==> config.mk <==
export PLATFORM = asap7
export DESIGN_NAME = pipeline_stall_controller
export DESIGN_NICKNAME = d
export VERILOG_FILES = /design/src/rtl/pipeline_stall_controller.sv
export SDC_FILE = /design/constraint.sdc
export NUM_CORES = 1
export LEC_CHECK = 0
export BUFFER_PORTS_ARGS = -buffer_cell BUFx2_ASAP7_75t_R
export CAP_MARGIN = 20
export CORE_MARGIN = 1.2
export CORE_UTILIZATION = 58
export CORNER = WC
export DETAILED_ROUTE_END_ITERATION = 6
export PLACE_DENSITY = 0.87
export SLEW_MARGIN = 20
export SYNTH_ARGS = -nofsm -noshare
export SYNTH_HDL_FRONTEND = slang
export SYNTH_SLANG_ARGS = --single-unit
==> constraint.sdc <==
# times in ps, capacitances in fF
create_clock -name clk -period 740 [get_ports clk]
set_clock_uncertainty 15 [all_clocks]
set_input_delay 148 -clock clk [delete_from_list [all_inputs] [get_ports clk]]
set_output_delay 148 -clock clk [all_outputs]
set_load 1 [all_outputs]
==> src/rtl/pipeline_stall_controller.sv <==
// Central stall/flush sequencer for the 5-stage pipeline.
// Owns every PC hold, IF/ID hold/flush and ID/EX bubble decision:
// load-use hazards, taken-branch flushes and multi-cycle op sequencing.
module pipeline_stall_controller #(
  parameter int unsigned MC_LATENCY = 32,
  parameter int unsigned CNT_W      = 16
) (
  input  logic             clk,
  input  logic             reset,
  input  logic             ID_EXE_MemRead,
  input  logic [4:0]       IF_ID_rs1,
  input  logic [4:0]       IF_ID_rs2,
  input  logic [4:0]       ID_EXE_rd,
  input  logic             ID_mc_op,
  input  logic             EX_branch_taken,
  output logic             PC_Write,
  output logic             IF_ID_REG_Write,
  output logic             IF_ID_flush,
  output logic             control_MUX_select,
  output logic             mc_start,
  output logic             mc_kill,
  output logic             mc_busy,
  output logic [CNT_W-1:0] stall_count
);

  // Down-counter is at least one bit wide so MC_LATENCY=1 still gets one wait cycle.
  localparam int unsigned McCntW = (MC_LATENCY > 1) ? $clog2(MC_LATENCY) : 1;
  localparam logic [McCntW-1:0] McLoad = McCntW'(MC_LATENCY - 1);
  localparam logic [CNT_W-1:0]  StallMax = {CNT_W{1'b1}};

  typedef enum logic [1:0] {
    StRun    = 2'd0,
    StMcWait = 2'd1,
    StMcDone = 2'd2
  } state_e;

  state_e              r_state;
  state_e              w_state_d;
  logic [McCntW-1:0]   r_mc_cnt;
  logic [McCntW-1:0]   w_mc_cnt_d;
  logic [CNT_W-1:0]    r_stall_count;

  logic w_lu;
  logic w_pc_write;
  logic w_ifid_write;
  logic w_flush;
  logic w_mux_sel;
  logic w_start;
  logic w_kill;
  logic w_busy;

  // Load-use hazard: EX load writes a register that the ID instruction reads (x0 excluded).
  assign w_lu = ID_EXE_MemRead && (ID_EXE_rd != 5'd0) &&
                ((ID_EXE_rd == IF_ID_rs1) || (ID_EXE_rd == IF_ID_rs2));

  // Next-state and combinational control decode from current state and hazard inputs.
  always_comb begin
    w_state_d    = r_state;
    w_mc_cnt_d   = r_mc_cnt;
    w_pc_write   = 1'b1;
    w_ifid_write = 1'b1;
    w_flush      = 1'b0;
    w_mux_sel    = 1'b0;
    w_start      = 1'b0;
    w_kill       = 1'b0;
    w_busy       = 1'b0;
    unique case (r_state)
      StRun: begin
        if (EX_branch_taken) begin
          // Branch wins over everything; wrong-path ID instruction is squashed.
          w_flush   = 1'b1;
          w_mux_sel = 1'b1;
        end else if (w_lu) begin
          w_pc_write   = 1'b0;
          w_ifid_write = 1'b0;
          w_mux_sel    = 1'b1;
        end else if (ID_mc_op) begin
          w_start      = 1'b1;
          w_pc_write   = 1'b0;
          w_ifid_write = 1'b0;
          w_mux_sel    = 1'b1;
          w_mc_cnt_d   = McLoad;
          w_state_d    = StMcWait;
        end
      end
      StMcWait: begin
        if (EX_branch_taken) begin
          // The op in ID is on the wrong path: abort the unit and flush.
          w_kill    = 1'b1;
          w_flush   = 1'b1;
          w_mux_sel = 1'b1;
          w_state_d = StRun;
        end else begin
          w_busy       = 1'b1;
          w_pc_write   = 1'b0;
          w_ifid_write = 1'b0;
          w_mux_sel    = 1'b1;
          if (r_mc_cnt == '0) begin
            w_state_d = StMcDone;
          end else begin
            w_mc_cnt_d = r_mc_cnt - McCntW'(1);
          end
        end
      end
      StMcDone: begin
        // One release cycle lets the op advance into EX; new hazards are not looked at here.
        if (EX_branch_taken) begin
          w_flush   = 1'b1;
          w_mux_sel = 1'b1;
        end
        w_state_d = StRun;
      end
      default: begin
        w_state_d = StRun;
      end
    endcase
  end

  // FSM state and multi-cycle down-counter.
  always_ff @(posedge clk or posedge reset) begin
    if (reset) begin
      r_state  <= StRun;
      r_mc_cnt <= '0;
    end else begin
      r_state  <= w_state_d;
      r_mc_cnt <= w_mc_cnt_d;
    end
  end

  // Saturating count of cycles in which the PC was held.
  always_ff @(posedge clk or posedge reset) begin
    if (reset) begin
      r_stall_count <= '0;
    end else if (!w_pc_write && (r_stall_count != StallMax)) begin
      r_stall_count <= r_stall_count + CNT_W'(1);
    end
  end

  // Reset forces outputs to their idle values; the multi-cycle unit shares this reset,
  // so no kill pulse is needed.
  assign PC_Write           = reset | w_pc_write;
  assign IF_ID_REG_Write    = reset | w_ifid_write;
  assign IF_ID_flush        = ~reset & w_flush;
  assign control_MUX_select = ~reset & w_mux_sel;
  assign mc_start           = ~reset & w_start;
  assign mc_kill            = ~reset & w_kill;
  assign mc_busy            = ~reset & w_busy;
  assign stall_count        = r_stall_count;

endmodule
==> results of run 1 <==
[cells by family (layout without fill, tap and decap cells)]
kind of cell           count (synthesis)  after routing  synth area share
AND/OR/NAND/NOR                       49             49            0.2298
flip-flops                            23             23            0.4090
buffers and inverters                 31             75           0.07250
other                                  1             23          0.002052
XOR/XNOR                              20             20            0.1525
AO/OA/AOI/OAI                         23             23            0.1341
[Yosys cell counts, types with 3 or more instances]
master       number  area, um2
AND2x2            4     0.3499
AND3x1            5     0.4374
AND4x1            3     0.3062
AOI21x1           9      1.050
BUFx2             3     0.2187
DFFASRHQNx1      23      8.719
INVx1            27      1.181
NAND2x1           3     0.2624
NOR2x1           10     0.8748
OAI21x1           3     0.3499
OR2x2             3     0.2624
OR5x1             6     0.6998
XNOR2x1           3     0.5249
XNOR2x2           6     0.9623
XOR2x2           11      1.764
[per-stage QoR]
stage / total power [uW] / setup slack [ps] / hold slack, ps / cell area (um2) / instances
6_report: 104.4 / 113.9 / 68.44 / 26.65 / 255
5_1_grt: 108.7 / 102.4 / 71.71 / 26.65 / 255
4_1_cts: 105.0 / 111.7 / 68.68 / 26.65 / 255
3_5_place_dp: 92.35 / 111.6 / 69.99 / 26.35 / 251
3_3_place_gp: 91.25 / 115.2 / 68.86 / 26.35 / 251
2_1_floorplan: 79.38 / 157.1 / 65.13 / 22.28 / 169
[registers in the layout, summed over array words and instances (netlist names)]
signal / flops
stall_count: 16
r_state: 2
r_mc_cnt: 5
[final cells by class]
type | count | area (um2) | area share
Sequential cell | 23 | 8.719 | 0.3271
Clock buffer | 3 | 0.2187 | 0.008206
Inverter | 27 | 1.181 | 0.04431
Tie cell | 23 | 1.006 | 0.03775
Tap cell | 42 | 1.225 | 0.04595
Multi-Input combinational cell | 92 | 11.01 | 0.4130
Clock inverter | 1 | 0.08748 | 0.003282
Timing Repair Buffer | 44 | 3.208 | 0.1204
[metal layers]
layer,vias to the layer above,GRT usage,share of wire
M1,598,-,-
M2,811,0.1388,0.36
M3,90,0.1381,0.47
M4,17,0.04234,0.13
M5,0,0.01805,0.036
M6,0,0,0
M7,-,0,0
[power groups by stage]
stage / logic [uW] / clock network [uW] / registers (uW)
finish: 42.8 / 13.3 / 48.4
global route: 45.3 / 14.3 / 49.1
CTS: 43.2 / 13.4 / 48.4
detailed placement: 43.0 / 0 / 49.3
global placement: 42.3 / 0 / 48.9
floorplan: 31.5 / 0 / 47.9
[cells in the final DEF, fill, tap and decap left out, drive strengths merged, types with 6 or more instances in the layout]
cell type / n
AOI21: 9
NOR2: 10
AND2: 6
TIEHI: 23
XNOR2: 9
XOR2: 11
AND3: 7
BUF: 47
DFFASRHQN: 23
INV: 28
OR5: 8
[path summary, 6_finish.rpt]
check / startpoint / endpoint
setup / recovery: ID_EXE_rd[1] / IF_ID_REG_Write
hold / removal: r_mc_cnt[4] / r_mc_cnt[4]
setup reg to reg: stall_count[8] / stall_count[0]
hold reg to reg: r_mc_cnt[4] / r_mc_cnt[4]
max in group asynchronous: reset / stall_count[15]
min in group asynchronous: reset / r_state[0]
[critical path: cells and delay by family]
kind / cells / cell delay, ps
and+or+nand+nor: 2 / 116
buffers and inverters: 2 / 60
AOI/OAI and AO/OA: 2 / 97
xor gates and xnor gates: 1 / 41
==> results_dict.tcl, run 1 <==
set metrics [dict create \
    post-cts-setup-buffer-count 0 \
    setup_tns_ps 0 \
    clk_latency_ps 75 \
    switchingPower_uw 38.81 \
    crit_top_cell "BUFx2" \
    status "completed" \
    grt_util_all_layers 0.06857 \
    grt_pass1_vias 1483 \
    cp-start-kind "input pin" \
    yosys_warnings 1 \
    synthCells 147 \
    drive_above_1_share 0.4038 \
    area_growth_pct 25.03 \
    htreeDepth 1 \
    setup_viol 0 \
    fmax_mhz 1597 \
    cp_slowest_cell "OR5x1" \
    routedLengthm2_um 140 \
    crit_arrival_ps 463 \
    boundaryPins 43 \
    reg2reg_depth 6 \
    ff2ff_setup_slack_ps 176 \
    via_count 1516 \
    crit_chain "BUFx2 > XOR2x2 > OR5x1 > AO21x2 > AO21x1 > OR2x2 > BUFx2" \
    switching_share 0.3717 \
    die_area_um2 71.61 \
    tightestPinTransition_ps 191.3 \
    cts_root_buffer "BUFx2" \
    peakVddDrop_mv 1.151 \
    dp_hpwl_um 322.1 \
    hold_class "reg -> reg" \
    overflow 0 \
    period_share 0.8461 \
    grt_max_degree 17 \
    p_comb_frac 0.410 \
    cts_buffer_depth 2 \
    die_y_um 8.462 \
    ys_ff_latch 23 \
    path_clk_slew_ps 62 \
    gp_congestion 0.5078 \
    rsz0062_at_grt "no" \
    coreArea_um2 33.99 \
    start_util 0.6272 \
    cts.sinks 23 \
    nFillCells 166 \
    first_pass_iters 2 \
    route.detailed.drc 0 \
    m4WireLength_um 50 \
    intPower_uw 65.37 \
    yosysUniqueCellTypes 36 \
    p_leak_uw 0.2566 \
    worstPathMaxFanout 5 \
    cts_hold_buf 0 \
    ys.flop_type "DFFASRHQNx1" \
    ant_nets 0 \
    wl_m3_um 180 \
    synth.avg_cell_area_um2 0.1450 \
    slowest_delay_ps 71 \
    grt_first_pass_wirelength_um 629 \
    finalNetCount 234 \
    postLayoutCoreUtil 0.7842 \
    synthArstFlopShare 1.000 \
    max_cap_viol_count 0 \
    clkPwrFrac 0.127 \
    n_antenna_cell 0 \
    die_w_um 8.462 \
    seq_area_frac_synth 0.4090 \
    endpoint_kind "output port" \
    wire_per_inst_um 1.514 \
    hold_viol 0 \
    setup.worst_path.class "in -> out" \
    drt_iter0_drc 32 \
    cts_made_buffers 3 \
    relSlewSlack 0.4021 \
    slew_violations 0 \
    cp.required_ps 577 \
    powerDensity_nw_per_um2 3919 \
    synth_area_um2 21.32 \
    cts_tree "built" \
    viasPerCell 5.945 \
    cts_resized 0 \
    totalWireLength_um 386 \
    io_buffers 42 \
    whs_path_depth 1 \
    rows 21 \
    fin_crit_ps 626.1 \
    pwr-share-seq 0.463 \
]
Power figures use the tool's default switching activity.
==> run 2: changes to the inputs <==
--- a/config.mk
+++ b/config.mk
@@ -8,10 +8,10 @@
 export BUFFER_PORTS_ARGS = -buffer_cell BUFx2_ASAP7_75t_R
 export CAP_MARGIN = 20
 export CORE_MARGIN = 1.2
-export CORE_UTILIZATION = 58
+export CORE_UTILIZATION = 48
 export CORNER = WC
 export DETAILED_ROUTE_END_ITERATION = 6
-export PLACE_DENSITY = 0.87
+export PLACE_DENSITY = 0.77
 export SLEW_MARGIN = 20
 export SYNTH_ARGS = -nofsm -noshare
 export SYNTH_HDL_FRONTEND = slang
==> constraint.sdc (replaced) <==
# times in ps, capacitances in fF
create_clock -name clk -period 575 [get_ports clk]
set_clock_uncertainty 15 [all_clocks]
set_input_delay 115 -clock clk [delete_from_list [all_inputs] [get_ports clk]]
set_output_delay 115 -clock clk [all_outputs]
set_load 1 [all_outputs]
==> results_dict.tcl, run 2 (same netlist as run 1, synthesis figures left out) <==
set metrics [dict create \
    reg2reg_from "stall_count[7]" \
    ff2ff_setup_slack_ps 48 \
    worstPathMaxFanout 5 \
    p_leak_uw 0.2684 \
    routedLengthm2_um 142 \
    dp_hpwl_um 331.1 \
    die_y_um 9.063 \
    ant_nets 0 \
    grt_max_degree 19 \
    rr_endpoint "stall_count[3]" \
    grt_util_all_layers 0.06305 \
    via_count 1573 \
    setup_viol 0 \
    cts_hold_buf 0 \
    first_pass_iters 2 \
    hold_viol 0 \
    wl_m3_um 177 \
    largest_register_ffs 16 \
    coreArea_um2 42.69 \
    setup.worst_path.class "in -> out" \
    period_share 0.9739 \
    fmax_mhz 1786 \
    final_cell_mix "BUFx2 (53), INVx1 (27), DFFASRHQNx1 (23), TIEHIx1 (23), XOR2x2 (11)" \
    powerDensity_nw_per_um2 5010 \
    final_common_cell "BUFx2" \
    die_area_um2 82.14 \
    drive_above_1_share 0.4227 \
    rsz0062_at_grt "no" \
    clk_latency_ps 74 \
    boundaryPins 43 \
    drt_iter0_drc 8 \
    die_w_um 9.063 \
    viasPerCell 5.869 \
    wire_per_inst_um 1.451 \
    overflow 0 \
    route.detailed.drc 0 \
    finalNetCount 241 \
    holdWs_ps 45.59 \
    io_buffers 42 \
    max_cap_viol_count 0 \
    crit_arrival_ps 430 \
    relSlewSlack 0.6331 \
    path_clk_slew_ps 64 \
    cts_buffer_depth 2 \
    m4WireLength_um 49 \
    htreeDepth 1 \
    n_antenna_cell 0 \
    cp.required_ps 445 \
    rows 24 \
    setup_tns_ps 0 \
    cts_tree "built" \
    tightestPinTransition_ps 117.4 \
    slew_violations 0 \
    endpoint_kind "output port" \
    start_util 0.4993 \
    reg2reg_depth 7 \
    grt_pass1_vias 1522 \
    totalWireLength_um 389 \
    cts_made_buffers 3 \
    cts_root_buffer "BUFx2" \
    gp_congestion 0.4890 \
    hold_class "in -> async" \
    fin_crit_ps 560.0 \
    status "completed" \
    cts.sinks 23 \
    peakVddDrop_mv 0.9960 \
    cp-start-kind "input pin" \
    grt_first_pass_wirelength_um 658 \
    area_growth_pct 28.45 \
]
## run 2: layer usage
metal | up-vias | part of all wire | track usage
M7 | - | 0 | 0
M6 | 0 | 0 | 0
M5 | 0 | 0.051 | 0.02947
M4 | 17 | 0.13 | 0.03032
M3 | 94 | 0.46 | 0.1189
M2 | 849 | 0.37 | 0.1313
M1 | 613 | - | -
## run 2: layout make-up
type / instances / area [um2]
clock buffers: 3 / 0.2187
clock inverters: 1 / 0.08748
fillers: 248 / 15.31
inverters: 27 / 1.181
multi-input cells: 92 / 11.01
flip-flops and latches: 23 / 8.719
well taps: 48 / 1.400
tie cells: 23 / 1.006
repair buffers: 51 / 3.762
## run 2: repair_timing
item / in CTS / in global routing
endpoints found under the setup margin: 0 / 1
setup buffers: 0 / 2
resized for setup: 0 / 0
## run 2: worst max path at each step
stage | from | end | slack (ps) | cells past startpoint
global route | r_state[0] | control_MUX_select | 4 | 6
floorplan | IF_ID_rs2[1] | PC_Write | 58 | 6
CTS | ID_EXE_rd[1] | control_MUX_select | 14 | 8
finish | ID_EXE_rd[1] | control_MUX_select | 15 | 8
detailed placement | ID_EXE_rd[1] | control_MUX_select | 15 | 8
global placement | ID_EXE_rd[1] | control_MUX_select | 18 | 8
## run 2: report_power, final
group	leakage [uW]	total [uW]	switching (uW)	internal [uW]
clock	0.00424	17.0	12.0	5.00
combinational	0.201	60.2	28.6	31.4
sequential	0.0629	59.9	9.78	50.1
## run 2: through the flow
step	total power [uW]	setup WS, ps	utilization	instance area, um2	std cells
floorplan	102.1	58.06	-	22.28	169
global placement	120.7	18.11	0.6308	26.93	262
detailed placement	121.5	14.79	0.6308	26.93	262
CTS	137.7	14.39	0.6380	27.24	266
global route	143.9	4.397	0.6414	27.38	268
finish	137.2	14.98	0.6414	27.38	268
## run 2: critical path, cell delays in order
cell    delay (ps)
BUFx2           30
XOR2x2          41
OR5x1           71
AO21x2          49
AND2x2          39
OA22x2          42
NOR2x1          14
BUFx2           28
==> run 3: changes to the inputs <==
--- a/config.mk
+++ b/config.mk
@@ -11,7 +11,7 @@
 export CORE_UTILIZATION = 48
 export CORNER = WC
 export DETAILED_ROUTE_END_ITERATION = 6
-export PLACE_DENSITY = 0.77
+export PLACE_DENSITY = 0.74
 export SLEW_MARGIN = 20
 export SYNTH_ARGS = -nofsm -noshare
 export SYNTH_HDL_FRONTEND = slang
==> results_dict.tcl, run 3 (same netlist as run 1, synthesis figures left out) <==
set metrics [dict create \
    cts_resized 0 \
    period_share 0.9756 \
    dp_hpwl_um 347.5 \
    grt_pass1_vias 1564 \
    grt_first_pass_wirelength_um 676 \
    ant_nets 0 \
    io_buffers 42 \
    start_util 0.4993 \
    path_buf_inv 2 \
    intPower_uw 89.84 \
    cp-start-kind "input pin" \
    hold_class "reg -> reg" \
    preCtsSetupSlack_ps 12.49 \
    p_leak_uw 0.2660 \
    htreeDepth 1 \
    route.detailed.drc 0 \
    peakVddDrop_mv 0.9921 \
    totalWireLength_um 409 \
    cp.required_ps 445 \
    cts_hold_buf 0 \
    final_cells 264 \
    dp_cells 260 \
    endpoint_kind "output port" \
    final_common_cell "BUFx2" \
    coreArea_um2 42.69 \
    cp_slowest_cell "OR5x1" \
    area_growth_pct 27.77 \
    cts_made_buffers 3 \
    slew_violations 0 \
    post-cts-setup-buffer-count 0 \
    path_clk_slew_ps 60 \
    finalNetCount 237 \
    nFillCells 235 \
    cts_root_buffer "BUFx2" \
    first_pass_iters 4 \
    cts.sinks 23 \
    crit_top_cell "BUFx2" \
    fmax_mhz 1783 \
    grt_util_all_layers 0.06480 \
    postLayoutCoreUtil 0.6380 \
    largest_register_ffs 16 \
    tightestPinTransition_ps 109.0 \
    max_cap_viol_count 0 \
    die_area_um2 82.14 \
    worstPathMaxFanout 5 \
    relSlewSlack 0.6594 \
    grt_max_degree 15 \
    gp_congestion 0.5046 \
    hold_viol 0 \
    cp_top_family "simple AND/OR/NAND/NOR gates" \
    drive_above_1_share 0.4120 \
    slowest_delay_ps 72 \
    clk_latency_ps 73 \
    via_count 1501 \
    pwr-share-seq 0.441 \
    wire_per_inst_um 1.549 \
    setup.worst_path.class "in -> out" \
    fin_crit_ps 560.9 \
    switching_share 0.3564 \
    crit_chain "BUFx2 > XOR2x2 > OR5x1 > AO21x2 > AND2x2 > OA22x2 > NOR2x1 > BUFx2" \
    crit_arrival_ps 431 \
    boundaryPins 43 \
    status "completed" \
    powerDensity_nw_per_um2 5141 \
    drt_iter0_drc 16 \
    viasPerCell 5.686 \
    die_y_um 9.063 \
    finalWorstSetupSlack_ps 14.06 \
    p_comb_frac 0.406 \
    ff2ff_setup_slack_ps 51 \
    cts_buffer_depth 2 \
    holdWs_ps 68.79 \
    overflow 0 \
    setup_viol 0 \
    rsz0062_at_grt "no" \
    setup_tns_ps 0 \
    clkPwrFrac 0.153 \
    rows 24 \
    die_w_um 9.063 \
    cts_tree "built" \
    n_antenna_cell 0 \
    switchingPower_uw 49.90 \
    final_cell_mix "BUFx2 (49), INVx1 (27), DFFASRHQNx1 (23), TIEHIx1 (23), XOR2x2 (11)" \
]
[run 3: cell count changes in the layout (fill, tap and decap cells not counted)]
cell	change
BUFx10	+1
BUFx2	-4
BUFx5	-1
BUFx6f	+1
INVx4	-1
[run 3: power by group through the flow]
stage / Combinational (uW) / Sequential, uW / Clock, uW
5_1_grt: 60.3 / 62.7 / 23.1
3_3_place_gp: 56.0 / 62.6 / 0
3_5_place_dp: 57.3 / 63.0 / 0
2_1_floorplan: 40.5 / 61.6 / 0
4_1_cts: 57.6 / 61.8 / 21.8
6_report: 56.8 / 61.8 / 21.4
[run 3: per-layer routing]
layer  global-route usage  wire length, um  part of all wire  vias to the layer above
M6                      0                0                 0                        0
M5                0.02251               14             0.034                        0
M7                      0                0                 0                        -
M3                 0.1371              201              0.49                       69
M2                 0.1274              151              0.37                      810
M4                0.02724               41              0.10                       17
M1                      -                -                 -                      605
[run 3: per-stage QoR]
step | total power (uW) | area [um2]
global placement | 118.6 | 26.81
global route | 146.2 | 27.24
finish | 140.0 | 27.24
floorplan | 102.1 | 22.28
CTS | 141.1 | 27.24
detailed placement | 120.3 | 26.81
[run 3: cell type report]
class	count	area (um2)	share of cell area
Inverter	27	1.181	0.04336
Timing Repair Buffer	47	3.499	0.1285
Tap cell	48	1.400	0.05139
Clock buffer	4	0.4228	0.01552
Sequential cell	23	8.719	0.3201
Tie cell	23	1.006	0.03694
Multi-Input combinational cell	92	11.01	0.4042
[run 3: worst paths after layout]
| check | start | cells past startpoint | end |
|---|---|---|---|
| setup / recovery | ID_EXE_rd[1] | 8 | control_MUX_select |
| max in group asynchronous | reset | 3 | r_mc_cnt[3] |
| setup reg to reg | stall_count[9] | 7 | stall_count[6] |
| min in group asynchronous | reset | 3 | stall_count[0] |
| hold reg to reg | r_mc_cnt[4] | 1 | r_mc_cnt[4] |
| hold / removal | r_mc_cnt[4] | 1 | r_mc_cnt[4] |
